$ cat src/rtl/alarm_controller.sv
// alarm_controller
// Alarm sequencer that sits downstream of count_time. It compares the live
// hours/minutes against the switch-set alarm time and runs an
// IDLE / ARMED / RINGING / SNOOZE state machine. It drives the 16 board LEDs:
// the MSB lights when armed, all LEDs flash while ringing, and LED0 is added
// while snoozing. Dismiss/snooze inputs are one-cycle debounced pulses.
// All outputs are registered and change on the same edge as the state.

module alarm_controller #(
    parameter int FLASH_DIV      = 12_500_000,
    parameter int RING_TIMEOUT_S = 60,
    parameter int SNOOZE_S       = 300
) (
    input  logic        master_clock,
    input  logic        reset,
    input  logic        alarm_enable,
    input  logic [4:0]  alarm_hours,
    input  logic [5:0]  alarm_mins,
    input  logic [5:0]  hours_value,
    input  logic [5:0]  mins_value,
    input  logic        sec_tick,
    input  logic        dismiss,
    input  logic        snooze,
    output logic [15:0] led,
    output logic        ringing,
    output logic        snoozing
);

    // Counter widths are just wide enough to hold each parameter value.
    localparam int FW = $clog2(FLASH_DIV + 1);
    localparam int RW = $clog2(RING_TIMEOUT_S + 1);
    localparam int SW = $clog2(SNOOZE_S + 1);

    localparam logic [FW-1:0] FLASH_ZERO = FW'(0);
    localparam logic [FW-1:0] FLASH_LAST = FW'(FLASH_DIV - 1);
    localparam logic [RW-1:0] RING_ZERO  = RW'(0);
    localparam logic [RW-1:0] RING_LAST  = RW'(RING_TIMEOUT_S - 1);
    localparam logic [SW-1:0] SNZ_ZERO   = SW'(0);
    localparam logic [SW-1:0] SNZ_ONE    = SW'(1);
    localparam logic [SW-1:0] SNZ_LOAD   = SW'(SNOOZE_S);

    // LED patterns for each state.
    localparam logic [15:0] LED_OFF    = 16'h0000;
    localparam logic [15:0] LED_ARMED  = 16'h8000;
    localparam logic [15:0] LED_ALL    = 16'hFFFF;
    localparam logic [15:0] LED_SNOOZE = 16'h8001;

    typedef enum logic [1:0] {
        ST_IDLE    = 2'd0,
        ST_ARMED   = 2'd1,
        ST_RINGING = 2'd2,
        ST_SNOOZE  = 2'd3
    } state_t;

    // An alarm time outside 00:00..23:59 can never match, even if the
    // time inputs happen to carry the same out-of-range value.
    function automatic logic alarm_match(
        input logic [4:0] ah,
        input logic [5:0] am,
        input logic [5:0] hv,
        input logic [5:0] mv
    );
        logic in_range;
        in_range = (ah <= 5'd23) && (am <= 6'd59);
        return in_range && (hv == {1'b0, ah}) && (mv == am);
    endfunction

    state_t          state_q,     state_d;
    logic [15:0]     led_q,       led_d;
    logic            ringing_q,   ringing_d;
    logic            snoozing_q,  snoozing_d;
    logic            match_q,     match_d;
    logic [FW-1:0]   flash_cnt_q, flash_cnt_d;
    logic [RW-1:0]   ring_cnt_q,  ring_cnt_d;
    logic [SW-1:0]   snz_cnt_q,   snz_cnt_d;

    logic            match_s;
    logic            trigger_s;

    // Rising edge of the time match: one trigger per alarm minute at most.
    always_comb begin
        match_s   = alarm_match(alarm_hours, alarm_mins, hours_value, mins_value);
        trigger_s = match_s && !match_q;
        match_d   = match_s;
    end

    // Next-state, counter and LED computation for the alarm sequencer.
    always_comb begin
        state_d     = state_q;
        led_d       = led_q;
        flash_cnt_d = flash_cnt_q;
        ring_cnt_d  = ring_cnt_q;
        snz_cnt_d   = snz_cnt_q;

        case (state_q)
            ST_IDLE: begin
                if (alarm_enable) begin
                    state_d = ST_ARMED;
                    led_d   = LED_ARMED;
                end else begin
                    led_d   = LED_OFF;
                end
            end

            ST_ARMED: begin
                if (!alarm_enable) begin
                    state_d = ST_IDLE;
                    led_d   = LED_OFF;
                end else if (trigger_s) begin
                    state_d     = ST_RINGING;
                    led_d       = LED_ALL;
                    ring_cnt_d  = RING_ZERO;
                    flash_cnt_d = FLASH_ZERO;
                end else begin
                    led_d   = LED_ARMED;
                end
            end

            ST_RINGING: begin
                if (!alarm_enable) begin
                    state_d = ST_IDLE;
                    led_d   = LED_OFF;
                end else if (dismiss) begin
                    state_d = ST_ARMED;
                    led_d   = LED_ARMED;
                end else if (snooze) begin
                    state_d   = ST_SNOOZE;
                    led_d     = LED_SNOOZE;
                    snz_cnt_d = SNZ_LOAD;
                end else if (sec_tick && (ring_cnt_q == RING_LAST)) begin
                    // Unanswered ring: go quiet but stay armed.
                    state_d = ST_ARMED;
                    led_d   = LED_ARMED;
                end else begin
                    // Keep ringing: flash the LEDs and count seconds.
                    if (flash_cnt_q == FLASH_LAST) begin
                        flash_cnt_d = FLASH_ZERO;
                        led_d       = ~led_q;
                    end else begin
                        flash_cnt_d = flash_cnt_q + 1'b1;
                    end
                    if (sec_tick) begin
                        ring_cnt_d = ring_cnt_q + 1'b1;
                    end else begin
                        ring_cnt_d = ring_cnt_q;
                    end
                end
            end

            ST_SNOOZE: begin
                if (!alarm_enable) begin
                    state_d = ST_IDLE;
                    led_d   = LED_OFF;
                end else if (dismiss) begin
                    state_d = ST_ARMED;
                    led_d   = LED_ARMED;
                end else if (sec_tick && (snz_cnt_q == SNZ_ONE)) begin
                    // Snooze period over: ring again from the start.
                    state_d     = ST_RINGING;
                    led_d       = LED_ALL;
                    ring_cnt_d  = RING_ZERO;
                    flash_cnt_d = FLASH_ZERO;
                    snz_cnt_d   = SNZ_ZERO;
                end else if (sec_tick && (snz_cnt_q != SNZ_ZERO)) begin
                    snz_cnt_d = snz_cnt_q - 1'b1;
                    led_d     = LED_SNOOZE;
                end else begin
                    led_d     = LED_SNOOZE;
                end
            end

            default: begin
                state_d = ST_IDLE;
                led_d   = LED_OFF;
            end
        endcase
    end

    // Status flags registered alongside the state so they change on the same edge.
    always_comb begin
        ringing_d  = (state_d == ST_RINGING);
        snoozing_d = (state_d == ST_SNOOZE);
    end

    // State, counter and output registers with synchronous reset.
    always_ff @(posedge master_clock) begin
        if (reset) begin
            state_q     <= ST_IDLE;
            led_q       <= LED_OFF;
            ringing_q   <= 1'b0;
            snoozing_q  <= 1'b0;
            match_q     <= 1'b1;
            flash_cnt_q <= FLASH_ZERO;
            ring_cnt_q  <= RING_ZERO;
            snz_cnt_q   <= SNZ_ZERO;
        end else begin
            state_q     <= state_d;
            led_q       <= led_d;
            ringing_q   <= ringing_d;
            snoozing_q  <= snoozing_d;
            match_q     <= match_d;
            flash_cnt_q <= flash_cnt_d;
            ring_cnt_q  <= ring_cnt_d;
            snz_cnt_q   <= snz_cnt_d;
        end
    end

    assign led      = led_q;
    assign ringing  = ringing_q;
    assign snoozing = snoozing_q;

endmodule

$ cat config.mk
export PLATFORM = ihp-sg13g2
export DESIGN_NAME = alarm_controller
export DESIGN_NICKNAME = d
export VERILOG_FILES = /design/src/rtl/alarm_controller.sv
export SDC_FILE = /design/constraint.sdc
export NUM_CORES = 1
export LEC_CHECK = 0
export BUFFER_PORTS_ARGS = -buffer_cell sg13g2_buf_2
export CAP_MARGIN = 20
export CORE_ASPECT_RATIO = 2
export CORE_MARGIN = 17
export CORE_UTILIZATION = 40
export DETAILED_ROUTE_END_ITERATION = 10
export PLACE_DENSITY_LB_ADDON = 0.1
export SLEW_MARGIN = 20
export SYNTH_ARGS = -nofsm -noshare
export SYNTH_HDL_FRONTEND = slang
export SYNTH_SLANG_ARGS = --single-unit
$ cat constraint.sdc
create_clock -name master_clock -period 1.8 [get_ports master_clock]
set_input_delay 0.27 -clock master_clock [delete_from_list [all_inputs] [get_ports master_clock]]
set_output_delay 0.27 -clock master_clock [all_outputs]
set_load 0.05 [all_outputs]
==> impl_results.rst, run 1 <==
.. list-table::
   :header-rows: 1

   * - Metric
     - Value
   * - Outcome
     - finished with violations
   * - Failing checks
     - fanout limit
   * - Synthesis-stage register bit count
     - 60
   * - Initial antenna violation count
     - 0
   * - DRC
     - 0
   * - Pins over their fanout limit
     - 1
   * - Area of combinational cells with multiple inputs
     - around 3600 um2
   * - Per-instance average area after synthesis
     - 15.01 um2
   * - Placed cell areas
     - 7833 um2
   * - Initial Utilization
     - 0.4131
   * - Number of port buffers
     - 46
   * - Area of the die
     - 28,130 um2
   * - CTS H-Tree Depth
     - 4
   * - Dominant combinational cell family by area after synthesis
     - simple AND/OR/NAND/NOR gates
   * - Fin Clk Skew
     - approximately 0.014 ns
   * - Share of post-route cells with drive strength above 1
     - 0.1436
   * - Die H
     - 220.8 um
   * - Achievable clock frequency
     - 625.5 MHz
   * - Chip width
     - 127.4 um
   * - Data arrival time of the critical path
     - between 1.5 and 2 ns
   * - Number of vias per cell
     - 6.090
   * - Number of placement rows
     - 48
   * - Global router's overall resource usage
     - 0.07949
   * - Final instance area
     - 8604 um2
   * - DRC marker count from the first detailed-route iteration
     - 268
   * - Xor and xnor area share after synthesis
     - 0.04783
   * - WHS
     - 0.1724 ns
   * - Primary flip-flop cell chosen by synthesis mapping
     - dfrbpq_1
   * - Pin slew with the least headroom to its limit
     - 0.4224 ns
   * - Metal2 Wirelength
     - 8.735 mm
   * - Area fraction in compound gates after synthesis
     - 0.1469
   * - Final routed wirelength across all metal layers
     - 15.03 mm
   * - Dpl hpwl
     - 12.08 mm
   * - Class of the worst hold path
     - input port to register
   * - Family of cells with the greatest summed delay on the critical path
     - simple AND/OR/NAND/NOR gates
   * - CTS Root Buffer Type
     - buf_8
   * - Pin count of the biggest net entering global routing
     - 17
   * - Core Footprint
     - ~17,000 um2
   * - Number of failing setup endpoints in the final timing report
     - 0
   * - Ports placed on the boundary
     - 47
   * - Cells resized by post-CTS repair
     - 0
   * - Leakage power total
     - between 500 and 600 nW
   * - RSZ-0062 raised after global routing
     - no
   * - CP Cell Sequence
     - and4_1, nand4_1, nor4_2, buf_2, buf_4, xor2_1, nand2_1, o21ai_1
   * - Power Density
     - 439.8 nW/um2
   * - Endpoint class of the critical path
     - register
   * - Hold Violations, Final
     - 0
   * - Time the worst path needs with I/O delays and setup
     - 1.599 ns
   * - Max Fanout on Critical Path
     - 8
   * - Post-layout nets
     - ~630
   * - Area growth, synth to finish
     - 23.26%
   * - Delay of the slowest cell on the worst path
     - 0.24 ns
   * - Synth Cell Area
     - 6980 um2
   * - Antenna Nets Post-Route
     - 0
   * - Total number of tap cells
     - 0
   * - Setup tns final
     - 0 ns
   * - # Post-CTS Setup Buffers
     - 0
   * - Top post-synthesis cells by area
     - dfrbpq_1 42%, o21ai_1 6.2%, nand2_1 5.6%
   * - First-pass GRT wire length
     - around 24 mm
   * - Launching element type of the critical path
     - register
   * - Biggest area consumer among synthesized cells
     - dfrbpq_1
   * - Filler cell count in the final layout
     - ~1,000
   * - Share of synthesized area occupied by flip-flops and latches
     - 0.4211
   * - Worst-path clk slew
     - 0.03 ns
   * - Required time reported for the critical path endpoint
     - just under 2 ns
   * - Portion of synthesized cell area occupied by the leading cell type
     - 0.4211
   * - Deepest clock path buffer count
     - 2
   * - Synthesized netlist cell count
     - 465
   * - Clock latency at the later pin of the worst-skew pair
     - 0.30 ns
   * - Clock tree from TritonCTS
     - done
   * - Routed length per instance
     - 25.09 um
   * - Worst setup path class
     - register to register
   * - Metal4 Routed Length
     - between 800 and 900 um
   * - Count of TritonRoute iterations in the first routing pass
     - 4
   * - Post-synth cell types
     - 35
   * - Total buffers and inverters traversed by the critical path
     - 2
   * - CTS buffer count
     - 17
   * - Final worst path period share
     - 0.8882
   * - Worst max-slew margin expressed relative to the limit
     - 0.8316
   * - Via count of the first global-routing pass
     - 3,645
   * - Syn. warnings
     - 1
   * - Vias after detailed routing
     - 3,648
   * - Final core utilization
     - 0.5092
   * - Peak ir drop on the vdd network
     - 0.005454 V
   * - Seq. cell area
     - 2939 um2
   * - Cell at the slowest stage of the critical path
     - and4_1
   * - Overall overflow remaining after global route
     - 0
   * - Total inserted antenna cells
     - 0
   * - Clock Sink Count
     - 60
   * - Total power
     - roughly 0.0038 W
   * - Max cap viols
     - 0
   * - Routability-driven placement congestion ratio
     - around 0.56
   * - Basic-gate share of the synthesized area counting and, or, nand and nor cells
     - 0.3114
   * - Share of cell area taken by muxes after synthesis
     - 0.002599
   * - Wire length on Metal3
     - 5.465 mm
   * - Hold bufs inserted after CTS
     - 0
   * - Total count of max-transition violations in the final report
     - 0
[cells by family after synthesis]
| family | after synthesis |
|---|---|
| AOI/OAI and AO/OA | 101 |
| other | 1 |
| muxes | 1 |
| and+or+nand+nor | 223 |
| xor gates and xnor gates | 23 |
| buffers and inverters | 56 |
| DFF | 60 |
[worst paths after layout]
kind	from	endpoint	slack, ns	cells after the start
min	reset	flash_cnt_q[16]	0.17	2
min reg2reg	flash_cnt_q[12]	flash_cnt_q[12]	0.31	2
max reg2reg	flash_cnt_q[18]	led[13]	0.20	8
max	flash_cnt_q[18]	led[13]	0.20	8
[layer usage]
| metal | GRT usage | part of all wire | vias up |
|---|---|---|---|
| Metal1 | - | - | 1903 |
| Metal4 | 0.004260 | 0.054 | 2 |
| Metal3 | 0.1009 | 0.36 | 109 |
| Metal2 | 0.2266 | 0.58 | 1634 |
| Metal5 | 0 | 0.00086 | - |
[Yosys cell counts (all sizes together), types with 12 or more instances]
master,n
nor2b,13
nor2,27
xor2,19
a21oi,31
nor3,31
or4,12
a221oi,17
o21ai,48
buf,35
nor4,13
inv,21
nand3,16
dfrbpq,60
nand2,54
[layout make-up]
class	count	share of cell area
Multi-Input combinational cell	348	0.4127
Sequential cell	60	0.3416
Timing Repair Buffer	89	0.09216
Clock buffer	17	0.08709
Tie cell	60	0.05061
Inverter	21	0.01329
Clock inverter	4	0.002531
[stage by stage]
stage / std cells / setup WS [ns]
6_report: 599 / 0.2013
5_1_grt: 599 / 0.04232
4_1_cts: 599 / 0.1572
3_5_place_dp: 578 / 0.1222
3_3_place_gp: 578 / 0.1772
2_1_floorplan: 524 / 0.3634
[worst register-to-register path, stage delays in order, from the launching register on]
cell	delay, ns
dfrbpq_1	0.23
and4_1	0.25
nand4_1	0.17
nor4_2	0.22
buf_2	0.20
buf_4	0.16
xor2_1	0.11
nand2_1	0.06
o21ai_1	0.06
[cell usage in the layout, fill, tap and decap left out]
cell type  synthesis  final
nor3_2             2      2
tiehi              1     60
mux2_1             1      1
nand3_1           16     16
buf_1             20     33
buf_8              2      3
nor3_1            29     29
nand2_1           54     54
and3_1             7      7
xor2_1            19     19
nand2b_1          10     10
dfrbpq_1          60     60
and2_1            11     11
or2_1              6      6
nor4_2             8      8
inv_1             21     25
a21o_1             2      2
nor4_1             5      5
buf_16             1     16
buf_2              8     51
a21oi_1           31     31
xnor2_1            4      4
nor2_1            25     25
nand4_1           11     11
a21o_2             1      1
or4_1             12     12
a221oi_1          17     17
and4_1             6      6
a22oi_1            2      2
or3_1              3      3
o21ai_1           48     48
buf_4              4      3
nor2b_1           13     13
nor2_2             2      2
nand3b_1           3      3
[state kept, by name (all words and copies together), names as in the netlist]
signal       cells
snoozing         1
led             16
state_q          2
snz_cnt_q        9
ring_cnt_q       6
flash_cnt_q     24
ringing          1
match_q          1
[where the power goes]
part | switching, W | internal [W]
Combinational | 0.0000820 | 0.0000443
Clock | 0.000509 | 0.00134
Sequential | 0.00000297 | 0.00181
(Power assumes the default switching activity.)
==> inputs of run 2 (changes only) <==
--- a/config.mk
+++ b/config.mk
@@ -7,6 +7,8 @@
 export LEC_CHECK = 0
 export BUFFER_PORTS_ARGS = -buffer_cell sg13g2_buf_2
 export CAP_MARGIN = 20
+export CELL_PAD_IN_SITES_DETAIL_PLACEMENT = 1
+export CELL_PAD_IN_SITES_GLOBAL_PLACEMENT = 1
 export CORE_ASPECT_RATIO = 2
 export CORE_MARGIN = 17
 export CORE_UTILIZATION = 40
==> impl_results.rst, run 2 (synthesis gave the netlist of run 1 again) <==
.. list-table::
   :header-rows: 1

   * - Metric
     - Value
   * - Number of placement rows
     - 48 (unchanged)
   * - Initial antenna violation count
     - 0 (unchanged)
   * - Total number of tap cells
     - 0 (unchanged)
   * - R2r endpoint
     - flash_cnt_q[15] (was led[13])
   * - Top register by number of flip-flops
     - flash_cnt_q (unchanged)
   * - Pin count of the biggest net entering global routing
     - 17 (unchanged)
   * - Number of failing setup endpoints in the final timing report
     - 0 (unchanged)
   * - Number of port buffers
     - 46 (unchanged)
   * - Global router's overall resource usage
     - 0.08141 (was 0.07949)
   * - Failing checks
     - fanout limit (unchanged)
   * - Data arrival time of the critical path
     - 1.76 ns (was 1.75 ns)
   * - Hold Crit Start
     - reset (unchanged)
   * - Hold path endpoint
     - state_q[1] (was flash_cnt_q[16])
   * - Antenna Nets Post-Route
     - 0 (unchanged)
   * - Worst-path clk slew
     - 0.03 ns (about the same)
   * - Slack of the worst reg-to-reg path
     - 0.20 ns (about the same)
   * - Overall overflow remaining after global route
     - 0 (unchanged)
   * - Metal2 Wirelength
     - 9.517 mm (was 8.735 mm)
   * - Metal4 Routed Length
     - 603 um (was 814 um)
   * - CTS Root Buffer Type
     - buf_8 (unchanged)
   * - Origin of the critical flop-to-flop path
     - snz_cnt_q[3] (was flash_cnt_q[18])
   * - Clock Sink Count
     - 60 (unchanged)
   * - WHS
     - 0.1848 ns (was 0.1724 ns)
   * - Total inserted antenna cells
     - 0 (unchanged)
   * - Hold Path Cell Cnt
     - 2 (unchanged)
   * - Dpl hpwl
     - 12.85 mm (was 12.08 mm)
   * - # Post-CTS Setup Buffers
     - 0 (unchanged)
   * - Fin Clk Skew
     - 0.01132 ns (was 0.01436 ns)
   * - Area of the die
     - 28,130 um2 (unchanged)
   * - Total power
     - 0.003777 W (was 0.003784 W)
   * - Post-layout nets
     - 626 (unchanged)
   * - CTS H-Tree Depth
     - 4 (unchanged)
   * - Vias after detailed routing
     - 3,638 (was 3,648)
   * - Required time reported for the critical path endpoint
     - 1.96 ns (was 1.95 ns)
   * - Filler cell count in the final layout
     - 1,212 (was 1,005)
   * - Setup tns final
     - 0 ns (unchanged)
   * - Leakage power total
     - 502.0 nW (was 559.2 nW)
   * - Max Fanout on Critical Path
     - 8 (unchanged)
   * - Most used cell, CP
     - a221oi_1
   * - Chip width
     - 127.4 um (unchanged)
   * - Routed length per instance
     - 26.51 um (was 25.09 um)
   * - Achievable clock frequency
     - 626.7 MHz (was 625.5 MHz)
   * - Max cap viols
     - 0 (unchanged)
   * - Ports placed on the boundary
     - 47 (unchanged)
   * - Final core utilization
     - 0.5074 (was 0.5092)
   * - Time the worst path needs with I/O delays and setup
     - 1.596 ns (was 1.599 ns)
   * - First-pass GRT wire length
     - 24.99 mm (was 24.36 mm)
   * - Worst max-slew margin expressed relative to the limit
     - 0.8757 (was 0.8316)
   * - DRC marker count from the first detailed-route iteration
     - 219 (was 268)
   * - Final routed wirelength across all metal layers
     - 15.88 mm (was 15.03 mm)
   * - Peak ir drop on the vdd network
     - 0.005044 V (was 0.005454 V)
   * - Pins over their fanout limit
     - 1 (unchanged)
   * - Hold bufs inserted after CTS
     - 0 (unchanged)
   * - Most frequent cells in the layout
     - 60 x dfrbpq_1, 60 x tiehi, 54 x nand2_1, 51 x buf_2, 48 x o21ai_1 (unchanged)
   * - Total count of max-transition violations in the final report
     - 0 (unchanged)
   * - Share of post-route cells with drive strength above 1
     - 0.1386 (was 0.1436)
   * - Count of TritonRoute iterations in the first routing pass
     - 4 (unchanged)
   * - Launching element type of the critical path
     - register (unchanged)
   * - R2r worst-path depth
     - 7 (was 8)
   * - Cells resized by post-CTS repair
     - 0 (unchanged)
   * - DRC
     - 0 (unchanged)
   * - RSZ-0062 raised after global routing
     - no (unchanged)
   * - Number of vias per cell
     - 6.073 (was 6.090)
   * - Area growth, synth to finish
     - 22.82% (was 23.26%)
   * - Final worst path period share
     - 0.8864 (was 0.8882)
   * - Delay of the slowest cell on the worst path
     - 0.24 ns (about the same)
   * - Flip-flop count of the largest register, all copies and words added
     - 24 (unchanged)
   * - Hold Violations, Final
     - 0 (unchanged)
   * - CP Cell Sequence
     - nor4_1, and4_1, a221oi_1, a21o_2, buf_2, or4_1, a221oi_1 (was and4_1, nand4_1, nor4_2, buf_2, buf_4, xor2_1, nand2_1, o21ai_1)
   * - CTS buffer count
     - 17 (unchanged)
   * - Pin slew with the least headroom to its limit
     - 0.3117 ns (was 0.4224 ns)
   * - Class of the worst hold path
     - input port to register (unchanged)
   * - Wire length on Metal3
     - 5.753 mm (was 5.465 mm)
   * - Power Density
     - 440.6 nW/um2 (was 439.8 nW/um2)
   * - Endpoint class of the critical path
     - register (unchanged)
   * - Routability-driven placement congestion ratio
     - 0.5642 (was 0.5624)
   * - Core Footprint
     - 16,900 um2 (unchanged)
   * - Clock tree from TritonCTS
     - done (unchanged)
   * - Via count of the first global-routing pass
     - 3,752 (was 3,645)
   * - Deepest clock path buffer count
     - 2 (unchanged)
   * - Clock latency at the later pin of the worst-skew pair
     - 0.30 ns (about the same)
   * - Cell at the slowest stage of the critical path
     - and4_1 (unchanged)
   * - Outcome
     - finished with violations (unchanged)
   * - Worst setup path class
     - register to register (unchanged)
   * - Initial Utilization
     - 0.4131 (unchanged)
   * - Die H
     - 220.8 um (unchanged)
run 2: cell count changes in the layout (fill, tap and decap cells not counted):
cell   change
buf_8      -1
buf_4      -2
buf_1      +3
run 2: area by class of cell:
cell class              count  area, um2  share of cell area
repair buffers             89      762.0             0.08889
tie cells                  60      435.5             0.05079
clock inverters             4      21.77            0.002540
flip-flops and latches     60       2939              0.3429
multi-input cells         348       3551              0.4142
inverters                  21      114.3             0.01333
clock buffers              17      749.3             0.08741
run 2: how the worst max path moves through the flow:
stage | to | cells after the start | startpoint
floorplan | ring_cnt_q[1] | 10 | ring_cnt_q[3]
global placement | ring_cnt_q[5] | 8 | alarm_mins[4]
detailed placement | flash_cnt_q[2] | 8 | alarm_hours[3]
CTS | led[5] | 8 | flash_cnt_q[11]
global route | led[5] | 8 | flash_cnt_q[11]
finish | flash_cnt_q[15] | 7 | snz_cnt_q[3]
run 2: worst max-delay path, delay by kind of cell, from the launching register on:
kind	cells	cell delay, ns
compound gates	3	0.49
buf+inv	1	0.14
flops	1	0.20
simple gates	3	0.64
run 2: layer usage:
| metal | vias to the layer above | part of all wire | GRT usage |
|---|---|---|---|
| Metal5 | - | 0.00025 | 0 |
| Metal4 | 2 | 0.038 | 0 |
| Metal3 | 70 | 0.36 | 0.1054 |
| Metal2 | 1662 | 0.60 | 0.2338 |
| Metal1 | 1904 | - | - |
run 2: where the power goes:
part	internal (W)	switching [W]	total (W)
Combinational	0.0000429	0.0000834	0.000126
Clock	0.00133	0.000503	0.00184
Sequential	0.00181	0.00000322	0.00181
run 2: per-stage QoR:
stage	area, um2	std cells	setup WS [ns]
6_report	8573	599	0.2045
3_5_place_dp	7800	578	0.1052
2_1_floorplan	7408	524	0.3634
5_1_grt	8573	599	0.03382
4_1_cts	8571	599	0.08909
3_3_place_gp	7800	578	0.1429
==> inputs of run 3 (changes only) <==
--- a/config.mk
+++ b/config.mk
@@ -9,10 +9,11 @@
 export CAP_MARGIN = 20
 export CELL_PAD_IN_SITES_DETAIL_PLACEMENT = 1
 export CELL_PAD_IN_SITES_GLOBAL_PLACEMENT = 1
-export CORE_ASPECT_RATIO = 2
 export CORE_MARGIN = 17
 export CORE_UTILIZATION = 40
 export DETAILED_ROUTE_END_ITERATION = 10
+export GPL_TIMING_DRIVEN = 0
+export HOLD_SLACK_MARGIN = 0.06
 export PLACE_DENSITY_LB_ADDON = 0.1
 export SLEW_MARGIN = 20
 export SYNTH_ARGS = -nofsm -noshare
==> impl_results.rst, run 3 (synthesis gave the netlist of run 1 again) <==
.. list-table::
   :header-rows: 1

   * - Metric
     - Value
   * - Outcome
     - finished with violations (unchanged)
   * - Failing checks
     - fanout limit (unchanged)
   * - Hold Crit Start
     - hours_value[5] (was reset)
   * - Core Footprint
     - 16,900 um2 (about the same)
   * - DRC
     - 0 (unchanged)
   * - Number of failing setup endpoints in the final timing report
     - 0 (unchanged)
   * - Area growth, synth to finish
     - 22.59% (was 22.82%)
   * - CTS Root Buffer Type
     - buf_4 (was buf_8)
   * - Placed cell areas
     - 7969 um2 (was 7800 um2)
   * - Pins over their fanout limit
     - 1 (unchanged)
   * - Global router's overall resource usage
     - 0.08531 (was 0.08141)
   * - Final worst path period share
     - 0.9413 (was 0.8864)
   * - Area of combinational cells with multiple inputs
     - 3554 um2 (was 3551 um2)
   * - Final cell count without fillers
     - 626 (was 599)
   * - Portion of total power attributed to the clock network
     - 0.358 (was 0.487)
   * - Setup tns final
     - 0 ns (unchanged)
   * - Most used cell, CP
     - buf_8 (was a221oi_1)
   * - Share of post-route cells with drive strength above 1
     - 0.1645 (was 0.1386)
   * - Clock Sink Count
     - 60 (unchanged)
   * - DRC marker count from the first detailed-route iteration
     - 196 (was 219)
   * - Fin Clk Skew
     - 0.01365 ns (was 0.01132 ns)
   * - Worst-path clk slew
     - 0.03 ns (about the same)
   * - Top register by number of flip-flops
     - flash_cnt_q (unchanged)
   * - Delay of the slowest cell on the worst path
     - 0.24 ns (about the same)
   * - Most frequent cells in the layout
     - 60 x tiehi, 57 x buf_2, 56 x dfrbpq_1, 54 x nand2_1 (was 60 x dfrbpq_1, 60 x tiehi, 54 x nand2_1, 51 x buf_2, 48 x o21ai_1)
   * - Final routed wirelength across all metal layers
     - 17.23 mm (was 15.88 mm)
   * - Worst max-slew margin expressed relative to the limit
     - 0.8816 (was 0.8757)
   * - Max cap viols
     - 0 (unchanged)
   * - Vias after detailed routing
     - 3,823 (was 3,638)
   * - Achievable clock frequency
     - 590.2 MHz (was 626.7 MHz)
   * - First-pass GRT wire length
     - 26.84 mm (was 24.99 mm)
   * - Switching component of the power
     - 0.0005093 W (was 0.0005897 W)
   * - Number of vias per cell
     - 6.107 (was 6.073)
   * - Origin of the critical flop-to-flop path
     - ring_cnt_q[0] (was snz_cnt_q[3])
   * - Source of the critical timing path
     - ring_cnt_q[0] (was snz_cnt_q[3])
   * - Die H
     - 166.1 um (was 220.8 um)
   * - Total buffers and inverters traversed by the critical path
     - 6 (was 1)
   * - Hold Violations, Final
     - 0 (unchanged)
   * - Count of TritonRoute iterations in the first routing pass
     - 4 (unchanged)
   * - Deepest clock path buffer count
     - 2 (unchanged)
   * - CTS buffer count
     - 17 (unchanged)
   * - Number of port buffers
     - 45 (was 46)
   * - Endpoint class of the critical path
     - register (unchanged)
   * - Pin count of the biggest net entering global routing
     - 17 (unchanged)
   * - Via count of the first global-routing pass
     - 3,873 (was 3,752)
   * - # placed instances
     - 590 (was 578)
   * - WHS
     - 0.1860 ns (was 0.1848 ns)
   * - Commonest non-fill, non-tap cell in the layout
     - tiehi
   * - Overall overflow remaining after global route
     - 0 (unchanged)
   * - Total count of max-transition violations in the final report
     - 0 (unchanged)
   * - Class of the worst hold path
     - input port to register (unchanged)
   * - Switch share
     - 0.1672 (was 0.1561)
   * - Ports placed on the boundary
     - 47 (unchanged)
   * - Flip-flop count of the largest register, all copies and words added
     - 24 (unchanged)
   * - Power Density
     - 356.1 nW/um2 (was 440.6 nW/um2)
   * - Required time reported for the critical path endpoint
     - 2.00 ns (was 1.96 ns)
   * - Final instance area
     - 8557 um2 (was 8573 um2)
   * - Total inserted antenna cells
     - 0 (unchanged)
   * - Family of cells with the greatest summed delay on the critical path
     - simple AND/OR/NAND/NOR gates (unchanged)
   * - Leakage power total
     - 496.2 nW (was 502.0 nW)
   * - Design internal power
     - 0.002537 W (was 0.003187 W)
   * - RSZ-0062 raised after global routing
     - yes (was no)
   * - Total number of tap cells
     - 0 (unchanged)
   * - Dpl hpwl
     - 13.29 mm (was 12.85 mm)
   * - Routability-driven placement congestion ratio
     - 0.4874 (was 0.5642)
   * - Initial Utilization
     - 0.4129 (was 0.4131)
   * - Area of the die
     - 27,590 um2 (was 28,130 um2)
   * - Chip width
     - 166.1 um (was 127.4 um)
   * - Post-layout nets
     - 653 (was 626)
   * - Cell at the slowest stage of the critical path
     - or4_1 (was and4_1)
   * - Seq. cell area
     - 2947 um2 (was 2939 um2)
   * - Max Fanout on Critical Path
     - 8 (unchanged)
   * - Launching element type of the critical path
     - register (unchanged)
   * - Pin slew with the least headroom to its limit
     - 0.2968 ns (was 0.3117 ns)
   * - Power share of the sequential group
     - 0.594 (was 0.480)
   * - Final core utilization
     - 0.5062 (was 0.5074)
   * - Time the worst path needs with I/O delays and setup
     - 1.694 ns (was 1.596 ns)
   * - Clock latency at the later pin of the worst-skew pair
     - 0.34 ns (was 0.30 ns)
   * - Data arrival time of the critical path
     - 1.90 ns (was 1.76 ns)
   * - Routed length per instance
     - 27.52 um (was 26.51 um)
   * - Part of the power in combinational logic
     - 0.048 (was 0.033)
   * - CP Cell Sequence
     - nand4_1, or4_1, buf_4, a221oi_1, buf_2, a21o_2, buf_8, buf_16, buf_8, nor3_2, buf_8, nor4_2 (was nor4_1, and4_1, a221oi_1, a21o_2, buf_2, or4_1, a221oi_1)
   * - Clock tree from TritonCTS
     - done (unchanged)
   * - Filler cell count in the final layout
     - 1,228 (was 1,212)
   * - CTS H-Tree Depth
     - 4 (unchanged)
   * - Peak ir drop on the vdd network
     - 0.007055 V (was 0.005044 V)
   * - Number of placement rows
     - 34 (was 48)
   * - Worst setup path class
     - register to register (unchanged)
   * - Antenna Nets Post-Route
     - 0 (unchanged)
   * - Initial antenna violation count
     - 0 (unchanged)
==> run 3: changes by cell type in the layout (fill, tap and decap cells not counted), sizes merged <==
cell  change
buf      +27
==> run 3: final timing paths <==
path / endpoint / slack (ns) / cells after the start
worst max-delay path: ring_cnt_q[2] / 0.11 / 12
worst min-delay path: match_q / 0.19 / 4
worst max register to register: ring_cnt_q[2] / 0.11 / 12
worst min register to register: flash_cnt_q[15] / 0.32 / 2
==> run 3: what timing repair did <==
item	CTS	global route
resized for setup	3	12
hold buffers	0	0
setup buffers	4	11
setup endpoints to repair	38	29
pin swaps	3	9
==> run 3: final cells by class <==
class                   instances  share of cell area
inverters                      21             0.01336
repair buffers                 81             0.08461
plain buffers                  35             0.04304
clock buffers                  17             0.04580
tie cells                      60             0.05089
clock inverters                 4            0.002545
multi-input cells             348              0.4154
flip-flops and latches         60              0.3444
==> run 3: routing by layer <==
layer   track usage  part of all wire  up-vias  wire length [um]
Metal1            -                 -     1952                 -
Metal2       0.2353              0.58     1772              9963
Metal3       0.1201              0.38       99              6600
Metal4    0.0004929             0.039        0               667
Metal5            0                 0        -                 0
==> run 3: power by group through the flow <==
stage	logic (W)	registers [W]	clock network, W
2_1_floorplan	0.0000755	0.00183	0
3_3_place_gp	0.000127	0.00183	0
3_5_place_dp	0.000138	0.00183	0
4_1_cts	0.000141	0.00181	0.00112
5_1_grt	0.000162	0.00181	0.00118
6_report	0.000146	0.00181	0.00109
==> run 3: worst reg2reg max path, stage by stage (launching register included) <==
cell and delay (ns):
dfrbpq_2 0.20, nand4_1 0.16, or4_1 0.24, buf_4 0.09, a221oi_1 0.15, buf_2 0.13, a21o_2 0.09, buf_8 0.08
buf_16 0.07, buf_8 0.08, nor3_2 0.05, buf_8 0.10, nor4_2 0.13
==> run 3: per-stage QoR <==
stage               setup WS [ns]  total power, W
floorplan                  0.3634        0.001905
global placement          0.01890        0.001954
global route             -0.01493        0.003149
detailed placement        -0.2735        0.001966
finish                     0.1056        0.003047
CTS                       0.02491        0.003067
